**src/rtl/tft_bus_arbiter.sv**
```systemverilog
// tft_bus_arbiter: round-robin owner of the single TFT byte interface.
// Each grant is held for a whole burst, so bytes from different drawing
// engines never interleave on the panel. An idle watchdog revokes a grant
// whose owner goes silent for IDLE_TO cycles.
// Ports:
//   clk, rst      system clock, synchronous active-high reset
//   req           per-requester burst request (level, held for the burst)
//   req_dc        per-requester dc bit (0 = command, 1 = data)
//   req_data      per-requester byte, requester i on bits [8i+7:8i]
//   req_transmit  per-requester one-cycle byte strobe
//   grant         one-hot (or zero) current owner
//   req_busy      per-requester busy, fed to each engine's tft_busy input
//   timeout       one-cycle pulse when the watchdog revokes a grant
//   tft_busy      serializer busy
//   tft_dc, tft_data, tft_transmit   muxed byte interface to the serializer
module tft_bus_arbiter #(
  parameter int unsigned NUM_REQ = 3,
  parameter int unsigned IDLE_TO = 1024
) (
  input  logic                   clk,
  input  logic                   rst,
  input  logic [NUM_REQ-1:0]     req,
  input  logic [NUM_REQ-1:0]     req_dc,
  input  logic [8*NUM_REQ-1:0]   req_data,
  input  logic [NUM_REQ-1:0]     req_transmit,
  output logic [NUM_REQ-1:0]     grant,
  output logic [NUM_REQ-1:0]     req_busy,
  output logic                   timeout,
  input  logic                   tft_busy,
  output logic                   tft_dc,
  output logic [7:0]             tft_data,
  output logic                   tft_transmit
);

  localparam int unsigned PW = (NUM_REQ > 1) ? $clog2(NUM_REQ) : 1;
  localparam int unsigned SW = PW + 1;
  localparam int unsigned CW = (IDLE_TO > 1) ? $clog2(IDLE_TO) : 1;
  localparam logic [CW-1:0] CNT_MAX = CW'(IDLE_TO - 1);

  localparam logic [1:0] ST_IDLE  = 2'd0;
  localparam logic [1:0] ST_OWN   = 2'd1;
  localparam logic [1:0] ST_DRAIN = 2'd2;

  logic [1:0]         state_q, state_d;
  logic [NUM_REQ-1:0] grant_q, grant_d;
  logic [PW-1:0]      own_q, own_d;
  logic [PW-1:0]      ptr_q, ptr_d;
  logic [CW-1:0]      cnt_q, cnt_d;
  logic [NUM_REQ-1:0] revoked_q, revoked_d;
  logic               dc_q, dc_d;
  logic [7:0]         data_q, data_d;
  logic               tx_q, tx_d;
  logic               timeout_q, timeout_d;

  logic [NUM_REQ-1:0] eligible;
  logic [SW-1:0]      cand;
  logic               pick_found;
  logic [PW-1:0]      pick_idx;
  logic [PW-1:0]      next_own;

  // A revoked requester stays ineligible until it drops req.
  assign eligible = req & ~revoked_q;
  assign next_own = (own_q == PW'(NUM_REQ - 1)) ? '0 : own_q + PW'(1);

  // Owner sees the serializer (plus the byte in flight); everyone else is held off.
  assign req_busy     = ~grant_q | {NUM_REQ{tft_busy | tx_q}};
  assign grant        = grant_q;
  assign timeout      = timeout_q;
  assign tft_dc       = dc_q;
  assign tft_data     = data_q;
  assign tft_transmit = tx_q;

  // Next-state and datapath logic.
  always_comb begin
    state_d    = state_q;
    grant_d    = grant_q;
    own_d      = own_q;
    ptr_d      = ptr_q;
    cnt_d      = cnt_q;
    revoked_d  = revoked_q & req;
    dc_d       = dc_q;
    data_d     = data_q;
    tx_d       = 1'b0;
    timeout_d  = 1'b0;
    pick_found = 1'b0;
    pick_idx   = '0;
    cand       = '0;

    // First eligible requester at or after ptr, wrapping.
    for (int unsigned k = 0; k < NUM_REQ; k++) begin
      cand = SW'(ptr_q) + SW'(k);
      if (cand >= SW'(NUM_REQ)) cand = cand - SW'(NUM_REQ);
      if (!pick_found && eligible[cand[PW-1:0]]) begin
        pick_found = 1'b1;
        pick_idx   = cand[PW-1:0];
      end
    end

    case (state_q)
      ST_IDLE: begin
        if (pick_found) begin
          grant_d = NUM_REQ'(1) << pick_idx;
          own_d   = pick_idx;
          cnt_d   = '0;
          state_d = ST_OWN;
        end
      end
      ST_OWN: begin
        // Owner byte is always forwarded, even on the cycle req falls.
        dc_d   = req_dc[own_q];
        data_d = req_data[{own_q, 3'b000} +: 8];
        tx_d   = req_transmit[own_q];
        if (!req[own_q]) begin
          grant_d = '0;
          ptr_d   = next_own;
          state_d = ST_DRAIN;
        end else if (req_transmit[own_q]) begin
          cnt_d = '0;
        end else if (cnt_q == CNT_MAX) begin
          timeout_d         = 1'b1;
          revoked_d[own_q]  = 1'b1;
          grant_d           = '0;
          ptr_d             = next_own;
          state_d           = ST_DRAIN;
        end else begin
          cnt_d = cnt_q + CW'(1);
        end
      end
      ST_DRAIN: begin
        // Never regrant while the last byte is still being shifted out.
        if (!tx_q && !tft_busy) state_d = ST_IDLE;
      end
      default: state_d = ST_IDLE;
    endcase
  end

  // State register.
  always_ff @(posedge clk) begin
    if (rst) begin
      state_q   <= ST_IDLE;
      grant_q   <= '0;
      own_q     <= '0;
      ptr_q     <= '0;
      cnt_q     <= '0;
      revoked_q <= '0;
      dc_q      <= 1'b1;
      data_q    <= 8'h00;
      tx_q      <= 1'b0;
      timeout_q <= 1'b0;
    end else begin
      state_q   <= state_d;
      grant_q   <= grant_d;
      own_q     <= own_d;
      ptr_q     <= ptr_d;
      cnt_q     <= cnt_d;
      revoked_q <= revoked_d;
      dc_q      <= dc_d;
      data_q    <= data_d;
      tx_q      <= tx_d;
      timeout_q <= timeout_d;
    end
  end

endmodule
```
**config.mk**
```make
export PLATFORM = asap7
export DESIGN_NAME = tft_bus_arbiter
export DESIGN_NICKNAME = d
export VERILOG_FILES = /design/src/rtl/tft_bus_arbiter.sv
export SDC_FILE = /design/constraint.sdc
export NUM_CORES = 1
export LEC_CHECK = 0
export BUFFER_PORTS_ARGS = -buffer_cell BUFx2_ASAP7_75t_R
export CAP_MARGIN = 40
export CELL_PAD_IN_SITES_DETAIL_PLACEMENT = 1
export CELL_PAD_IN_SITES_GLOBAL_PLACEMENT = 2
export CORE_AREA = 2 2 10.9 11.1
export CORNER = TC
export CTS_CLUSTER_DIAMETER = 15
export DETAILED_ROUTE_END_ITERATION = 8
export DIE_AREA = 0 0 12.9 13.1
export PLACE_DENSITY = 0.95
export SLEW_MARGIN = 20
export SYNTH_ARGS = -nofsm -noshare
export SYNTH_HDL_FRONTEND = slang
export SYNTH_SLANG_ARGS = --single-unit
```
**constraint.sdc**
```tcl
# times in ps, capacitances in fF
create_clock -name clk -period 830 [get_ports clk]
set_input_delay 124.5 -clock clk [delete_from_list [all_inputs] [get_ports clk]]
set_output_delay 124.5 -clock clk [all_outputs]
set_load 2 [all_outputs]
```
==> results.json, run 1 <==
{
  "min_period_ps": 483.0,
  "yosys.area.top_type_share": 0.3477,
  "syn_nets": 262,
  "wl_m4_um": 75,
  "finalCritPeriodShare": 0.5820,
  "swShare": 0.2994,
  "drt_iter0_drc": 80,
  "dpl_worst_slack_ps": 350.0,
  "gp_congestion": 0.5445,
  "ys_types": 29,
  "drc": 0,
  "top_layer": "M5",
  "max_freq_mhz": 2070,
  "path_max_fanout": 17,
  "initial_utilization": 0.3529,
  "cts_setup_buffers": 0,
  "avgSynthCellArea_um2": 0.1224,
  "dp_hpwl_um": 513.5,
  "instances_no_fill": 338,
  "setup_ws_ps": 347.0,
  "p_leak_nw": 26.34,
  "status": "completed",
  "final.setup.tns_ps": 0,
  "synthCells": 226,
  "fin_nets": 307,
  "required_ps": 868,
  "routed_wl_um": 660,
  "grt.overflow.total": 0,
  "coreArea_um2": 78.43,
  "p_switching_uw": 37.60,
  "synth.area.top_cells": "DFFHQNx1 35%, AND2x2 6.3%, AO221x1 5.8%, AO21x1 5.7%, OA211x2 5.5%",
  "power_density_nw_per_um2": 3820,
  "start_kind": "flip-flop",
  "worstMarginPinSlew_ps": 205.1,
  "slew_headroom": 0.3590,
  "multi_input_area_um2": 15.25,
  "total_power_uw": 125.6,
  "setup_viol": 0,
  "p_clk_frac": 0.267,
  "fill_cells": 529,
  "die_x_um": 12.90,
  "root_buffer": "BUFx2",
  "grt_pass1_vias": 2103,
  "hold_buffers": 0,
  "vias": 2186,
  "p_seq_frac": 0.441,
  "yosys.area.top_type": "DFFHQNx1",
  "hold_violations": 0,
  "p_comb_frac": 0.292,
  "critPathCaptureType": "flip-flop",
  "grt_pass1_wl_mm": 1.027,
  "ys_seq_area_frac": 0.3477,
  "ys_async_sr_fraction": 0,
  "synth_seq_cells": 33,
  "finish.instance_area_um2": 32.88,
  "postPlaceCellArea_um2": 32.03,
  "p_int_uw": 87.95,
  "synth_warnings": 1,
  "clk_pin_slew_ps": 33,
  "yosys_most_used_dff": "DFFHQNx1",
  "syn-cell-area_um2": 27.67,
  "cts_sinks": 33,
  "clockBufferDepth": 2,
  "cts_tree": "built",
  "clk_latency_ps": 52,
  "grt_setup_unrepaired": "false",
  "final_core_util": 0.4192,
  "drive_above_1_share": 0.3971,
  "cts_buffers": 5,
  "num_io_pins": 53,
  "cts_resized": 0,
  "rows": 33,
  "antenna_cells": 0,
  "path_class": "reg2reg",
  "arrival_ps": 521,
  "maxCapViolCount": 0,
  "area_growth_pct": 18.81,
  "fin_hold_ws_ps": 67.21,
  "drt-m2-wl_um": 234,
  "regArea_um2": 9.623,
  "vias_per_cell": 6.467,
  "irDropWorstVdd_v": 0.0008494,
  "dieArea_um2": 169.0,
  "wl_per_cell_um": 1.953,
  "dr_wl_m3_um": 307,
  "die_h_um": 13.10,
  "io_buffers": 52,
  "grt_max_degree": 35,
  "placed_cells": 330,
  "firstDrtPassIters": 4,
  "grtUsageTotal": 0.04760,
  "final_max_slew_viol_count": 0,
  "finClkSkew_ps": 5.139,
  "cts.htree.levels": 2,
  "hold_path.class": "reg2reg",
  "ant_nets": 0
}
[registers in the layout, summed over array words and instances, names as in the netlist, 2 cells and up]
register,cells
grant,3
tft_data,8
cnt_q,10
revoked_q,3
state_q,2
ptr_q,2
own_q,2
[cell families after synthesis]
| kind of cell | count (synthesis) | share of synthesized area |
|---|---|---|
| buf+inv | 47 | 0.1012 |
| simple gates | 71 | 0.2323 |
| flops | 33 | 0.3477 |
| compound gates | 75 | 0.3188 |
[layout make-up]
class	count	share of cell area
Clock buffer	8	0.02572
Inverter	33	0.04390
Multi-Input combinational cell	146	0.4639
Sequential cell	33	0.2927
Tap cell	66	0.05854
Timing Repair Buffer	52	0.1153
[critical path: stages (launching register included)]
cell and delay [ps]:
DFFHQNx1 98, INVx1 63, NOR2x1 65, AO22x1 51, AO21x1 93, AND3x2 60
AO32x1 32
[layer usage]
metal  GRT usage  up-vias
M7             0        -
M4       0.02829       36
M5       0.01840        0
M2       0.09240     1141
M6             0        0
M1             -      889
M3       0.09431      120
[power by group through the flow]
stage	Combinational [mW]	Sequential [mW]	Clock (mW)
after floorplan	0.0316	0.0564	0
after global placement	0.0366	0.0575	0
after detailed placement	0.0371	0.0575	0
after CTS	0.0372	0.0554	0.0341
after global routing	0.0390	0.0557	0.0354
final	0.0367	0.0554	0.0335
[cells in the mapped netlist (3+ instances only)]
library cell	count
OR3x1	7
AOI21x1	3
AO221x1	11
OA21x2	10
NAND2x1	13
NOR2x1	12
DFFHQNx1	33
AO32x1	11
OA211x2	13
AND2x2	20
AO21x1	18
AND3x1	13
BUFx2	11
INVx1	33
[path summary, 6_finish.rpt]
path / start / endpoint / slack [ps] / cells past startpoint
hold / removal: ptr_q[0]$_SDFFE_PP0P_ / ptr_q[0]$_SDFFE_PP0P_ / 67 / 1
setup / recovery: own_q[1]$_SDFFE_PP0P_ / cnt_q[5]$_SDFFE_PP0P_ / 347 / 6
setup reg to reg: own_q[1]$_SDFFE_PP0P_ / cnt_q[5]$_SDFFE_PP0P_ / 347 / 6
hold reg to reg: ptr_q[0]$_SDFFE_PP0P_ / ptr_q[0]$_SDFFE_PP0P_ / 67 / 1
[placed cells by master (no fill, tap or decap), types with 3 or more instances in the layout]
| cell | n |
|---|---|
| INVx1 | 33 |
| AND3x1 | 13 |
| NAND2x1 | 13 |
| AO221x1 | 11 |
| BUFx2 | 58 |
| AOI21x1 | 3 |
| OR3x1 | 7 |
| AND2x2 | 20 |
| OA211x2 | 13 |
| AO21x1 | 18 |
| OA21x2 | 10 |
| AO32x1 | 11 |
| NOR2x1 | 12 |
| DFFHQNx1 | 33 |
(Power assumes the default switching activity.)
==> inputs of run 2 (changes only) <==
- ABC_AREA: unset -> 1
- CORE_AREA: 2 2 10.9 11.1 -> 2 2 12 12.2
- DIE_AREA: 0 0 12.9 13.1 -> 0 0 14 14.2
- PLACE_DENSITY: 0.95 -> 0.91
- clock period: 830 -> 480 ps (I/O delays scaled with it)
==> results.json, run 2 <==
{
  "ys_seq_area_frac": 0.2851,
  "area_growth_pct": 17.19,
  "final.setup.tns_ps": 0,
  "routed_wl_um": 759,
  "grt_setup_unrepaired": "false",
  "fill_cells": 661,
  "clk_latency_ps": 51,
  "synth_warnings": 1,
  "grt.overflow.total": 0,
  "die_x_um": 14,
  "arrival_ps": 445,
  "reg2reg_slack_ps": 72,
  "dieArea_um2": 198.8,
  "drt_iter0_drc": 33,
  "worstMarginPinSlew_ps": 150.3,
  "finalCritPeriodShare": 0.8501,
  "die_h_um": 14.20,
  "top_register": "cnt_q",
  "wl_per_cell_um": 1.851,
  "start_kind": "flip-flop",
  "synth.area.top_cells": "DFFHQNx1 29%, NAND3x1 8.1%, NAND2x1 7.5%, NOR2x1 7.0%, OAI21x1 6.6%",
  "cts_setup_buffers": 0,
  "finClkSkew_ps": 4.879,
  "synthTopCellsByCount": "44 x INVx1, 33 x DFFHQNx1, 29 x NAND2x1",
  "path_delay_family": "simple AND/OR/NAND/NOR gates",
  "crit_path_top_delay_cell": "DFFHQNx1",
  "critPathCaptureType": "flip-flop",
  "dpl_worst_slack_ps": 79.29,
  "p_leak_nw": 32.09,
  "final_cell_mix": "58 x BUFx2, 44 x INVx1, 33 x DFFHQNx1, 29 x NAND2x1, 27 x NOR2x1",
  "hold_violations": 0,
  "ys_async_sr_fraction": 0,
  "path_class": "reg2reg",
  "fin_nets": 372,
  "yosysMostFrequentCell": "INVx1",
  "gp_congestion": 0.5322,
  "io_buffers": 52,
  "rows": 37,
  "instances_no_fill": 410,
  "vias_per_cell": 6.041,
  "num_io_pins": 53,
  "drc": 0,
  "syn-cell-area_um2": 33.75,
  "status": "completed",
  "power_density_nw_per_um2": 9880,
  "synth_seq_cells": 33,
  "slew_headroom": 0.5304,
  "final_max_slew_viol_count": 0,
  "yosys.area.top_type": "DFFHQNx1",
  "hold_buffers": 0,
  "clk_pin_slew_ps": 28,
  "min_period_ps": 408.0,
  "grt_pass1_wl_mm": 1.242,
  "yosys_most_used_dff": "DFFHQNx1",
  "ys_types": 31,
  "crit_chain": "INVx2 > NOR2x1 > NAND2x1 > NAND3x2 > OAI21x1 > NOR2x2 > INVx2 > OAI21x1 > AOI21x1",
  "setup_viol": 0,
  "firstDrtPassIters": 4,
  "vias": 2477,
  "avgSynthCellArea_um2": 0.1184,
  "hold_path.class": "in2reg",
  "irDropWorstVdd_v": 0.002084,
  "placed_cells": 403,
  "cts_resized": 0,
  "maxCapViolCount": 0,
  "antenna_cells": 0,
  "fin_hold_ws_ps": 38.19,
  "clockBufferDepth": 2,
  "initial_utilization": 0.3400,
  "final_common_cell": "BUFx2",
  "max_freq_mhz": 2451,
  "yosys.area.top_type_share": 0.2851,
  "cts.htree.levels": 2,
  "coreArea_um2": 99.26,
  "max_stage_delay_ps": 76,
  "cts_buffers": 5,
  "largest_reg_flops": 10,
  "grtUsageTotal": 0.04783,
  "setup_ws_ps": 71.95,
  "grt_pass1_vias": 2462,
  "dp_hpwl_um": 620.5,
  "cts_tree": "built",
  "cts_sinks": 33,
  "synthCells": 285,
  "grt_max_degree": 18,
  "path_max_fanout": 12,
  "ant_nets": 0,
  "drive_above_1_share": 0.3095,
  "syn_nets": 321,
  "critPathBufInv": 2,
  "root_buffer": "BUFx2",
  "required_ps": 517
}
-- run 2: changes by cell type in the layout (fill, tap and decap cells not counted), sizes merged, moves of 12 or more --
cell / previous run / this run
OAI21: 1 / 19
NAND3: 1 / 18
NOR2: 12 / 29
NAND2: 13 / 29
AOI21: 3 / 18
AND2: 21 / 7
INV: 33 / 47
OA211: 13 / 1
-- run 2: final timing paths --
kind                                             from                 endpoint  cells after the start
worst max-delay path            own_q[0]$_SDFFE_PP0P_    cnt_q[9]$_SDFFE_PP0P_                      9
worst min-delay path                           req[0]  revoked_q[0]$_SDFF_PP0_                      2
worst max register to register  own_q[0]$_SDFFE_PP0P_    cnt_q[9]$_SDFFE_PP0P_                      9
worst min register to register  grant[1]$_SDFFE_PP0P_    grant[1]$_SDFFE_PP0P_                      3
-- run 2: layer usage --
metal | share of wire | track usage | wire length, um | vias up
M1 | - | - | - | 1041
M2 | 0.37 | 0.09563 | 284 | 1294
M3 | 0.46 | 0.09407 | 347 | 117
M4 | 0.14 | 0.03593 | 104 | 25
M5 | 0.028 | 0.008041 | 21 | 0
M6 | 0 | 0 | 0 | 0
M7 | 0 | 0 | 0 | -
-- run 2: area by class of cell --
type | instances | area, um2 | share of cell area
Inverter | 47 | 2.100 | 0.05308
Sequential cell | 33 | 9.623 | 0.2433
Timing Repair Buffer | 53 | 3.878 | 0.09805
Multi-Input combinational cell | 196 | 21.24 | 0.5370
Tap cell | 74 | 2.158 | 0.05455
Clock buffer | 7 | 0.5540 | 0.01401
-- run 2: metrics by stage --
| step | util | power [mW] | instance area [um2] |
|---|---|---|---|
| after CTS | 0.3985 | 0.3941 | 39.56 |
| final | 0.3985 | 0.3908 | 39.56 |
| after global placement | 0.3929 | 0.3512 | 39.00 |
| after detailed placement | 0.3929 | 0.3532 | 39.00 |
| after global routing | 0.3985 | 0.4078 | 39.56 |
| after floorplan | - | 0.3191 | 33.75 |
-- run 2: logic make-up after synthesis --
kind of cell / synth area share
XOR/XNOR: 0.02376
flip-flops: 0.2851
AND/OR/NAND/NOR: 0.3235
AO/OA/AOI/OAI: 0.2821
buffers and inverters: 0.08553
-- run 2: where the power goes --
group | leakage [nW] | switching, mW | internal (mW) | total, mW
combinational | 24.2 | 0.141 | 0.0821 | 0.223
clock | 0.546 | 0.0270 | 0.0165 | 0.0435
sequential | 7.33 | 0.0120 | 0.112 | 0.124
==> inputs of run 3 (changes only) <==
- ABC_AREA: 1 -> unset
- CORE_AREA: 2 2 12 12.2 -> 1.5 1.5 10.7 10.9
- DIE_AREA: 0 0 14 14.2 -> 0 0 12.2 12.4
==> results.json, run 3 (synthesized netlist as in run 1, its figures left out) <==
{
  "clk_pin_slew_ps": 34,
  "drive_above_1_share": 0.4036,
  "firstDrtPassIters": 4,
  "min_period_ps": 402.0,
  "die_h_um": 12.40,
  "wl_per_cell_um": 1.886,
  "final_cell_mix": "58 x BUFx2, 33 x INVx1, 33 x DFFHQNx1, 20 x AND2x2, 18 x AO21x1",
  "cts_resized": 0,
  "clockBufferDepth": 2,
  "swShare": 0.3005,
  "power_density_nw_per_um2": 6579,
  "drt-m2-wl_um": 247,
  "ant_nets": 0,
  "critPathLaunch": "cnt_q[1]$_SDFFE_PP0P_",
  "routed_wl_um": 647,
  "start_kind": "flip-flop",
  "p_leak_nw": 26.87,
  "arrival_ps": 451,
  "dpl_worst_slack_ps": 81.97,
  "required_ps": 529,
  "irDropWorstVdd_v": 0.001331,
  "finalCritPeriodShare": 0.8375,
  "cts_tree": "built",
  "final.setup.tns_ps": 0,
  "grt.overflow.total": 0,
  "io_buffers": 52,
  "gp_congestion": 0.5218,
  "top_register": "cnt_q",
  "hold_buffers": 0,
  "hold_path.class": "in2reg",
  "p_comb_frac": 0.303,
  "drc": 0,
  "vias": 2202,
  "p_int_uw": 152.8,
  "setup_ws_ps": 78.01,
  "p_switching_uw": 65.64,
  "root_buffer": "BUFx2",
  "worstMarginPinSlew_ps": 208.1,
  "final_max_slew_viol_count": 0,
  "grt_max_degree": 35,
  "setup_viol": 0,
  "num_io_pins": 53,
  "finClkSkew_ps": 5.497,
  "fin_nets": 310,
  "rows": 34,
  "cts_sinks": 33,
  "status": "completed",
  "grt_pass1_vias": 2218,
  "vias_per_cell": 6.420,
  "grt_setup_unrepaired": "false",
  "drt_iter0_drc": 41,
  "antenna_cells": 0,
  "path_class": "reg2reg",
  "hold_violations": 0,
  "hold_start": "req[1]",
  "cts.htree.levels": 2,
  "cts_setup_buffers": 0,
  "p_seq_frac": 0.431,
  "p_clk_frac": 0.266,
  "clk_latency_ps": 53,
  "wl_m4_um": 61,
  "maxCapViolCount": 0,
  "cts_buffers": 5,
  "critPathCaptureType": "flip-flop",
  "fill_cells": 551,
  "path_max_fanout": 17,
  "grtUsageTotal": 0.05280,
  "dp_hpwl_um": 493.7,
  "final_common_cell": "BUFx2",
  "area_growth_pct": 19.97,
  "dr_wl_m3_um": 303,
  "grt_pass1_wl_mm": 1.039,
  "largest_reg_flops": 10,
  "timing.rr.start": "cnt_q[1]$_SDFFE_PP0P_",
  "die_x_um": 12.20,
  "coreArea_um2": 84.27,
  "initial_utilization": 0.3284,
  "max_freq_mhz": 2488,
  "slew_headroom": 0.3498,
  "dieArea_um2": 151.3
}
==> run 3: cell types whose count changed in the layout (fill, tap and decap cells not counted), moves of 11 or more <==
cell / delta
OAI21x1: -18
NAND2x1: -16
NAND3x1: -16
AOI21x1: -15
NOR2x1: -15
AND2x2: +13
OA211x2: +12
AO32x1: +11
INVx1: -11
OA21x2: -11
==> run 3: metrics by stage <==
stage	total power, mW	util	hold WS (ps)	std cells	area [um2]
finish	0.2184	0.3939	34.72	343	33.20
global route	0.2258	0.3939	31.14	343	33.20
CTS	0.2195	0.3939	32.90	343	33.20
detailed placement	0.1645	0.3839	66.14	335	32.35
global placement	0.1637	0.3839	66.96	335	32.35
floorplan	0.1520	-	61.93	226	27.67
==> run 3: layer usage <==
metal	vias up	share of wire	GRT usage
M2	1161	0.38	0.1050
M6	0	0	0
M7	-	0	0
M3	101	0.47	0.1051
M1	895	-	-
M5	0	0.054	0.02027
M4	45	0.094	0.02803
==> run 3: final timing paths <==
kind / endpoint / slack (ps) / cells past startpoint
worst min register to register: ptr_q[0]$_SDFFE_PP0P_ / 66 / 1
worst max register to register: cnt_q[3]$_SDFFE_PP0P_ / 78 / 6
worst min-delay path: revoked_q[1]$_SDFF_PP0_ / 35 / 2
worst max-delay path: cnt_q[3]$_SDFFE_PP0P_ / 78 / 6
==> run 3: area by class of cell <==
class / instances / area [um2] / share of cell area
flip-flops and latches: 33 / 9.623 / 0.2899
repair buffers: 55 / 4.053 / 0.1221
clock buffers: 8 / 0.8456 / 0.02547
well taps: 68 / 1.983 / 0.05973
multi-input cells: 146 / 15.25 / 0.4594
inverters: 33 / 1.443 / 0.04348
==> run 3: critical path: stages (launching register included) <==
cell and delay (ps):
DFFHQNx1 72, OR4x2 58, OR5x1 57, AO221x1 40, AO21x1 79, AND3x2 56, AO32x1 34
==> run 3: power groups by stage <==
stage / registers [mW] / clock network [mW] / logic (mW)
final: 0.0941 / 0.0581 / 0.0663
after global routing: 0.0944 / 0.0614 / 0.0701
after CTS: 0.0941 / 0.0584 / 0.0670
after detailed placement: 0.0977 / 0 / 0.0668
after global placement: 0.0977 / 0 / 0.0660
after floorplan: 0.0974 / 0 / 0.0546
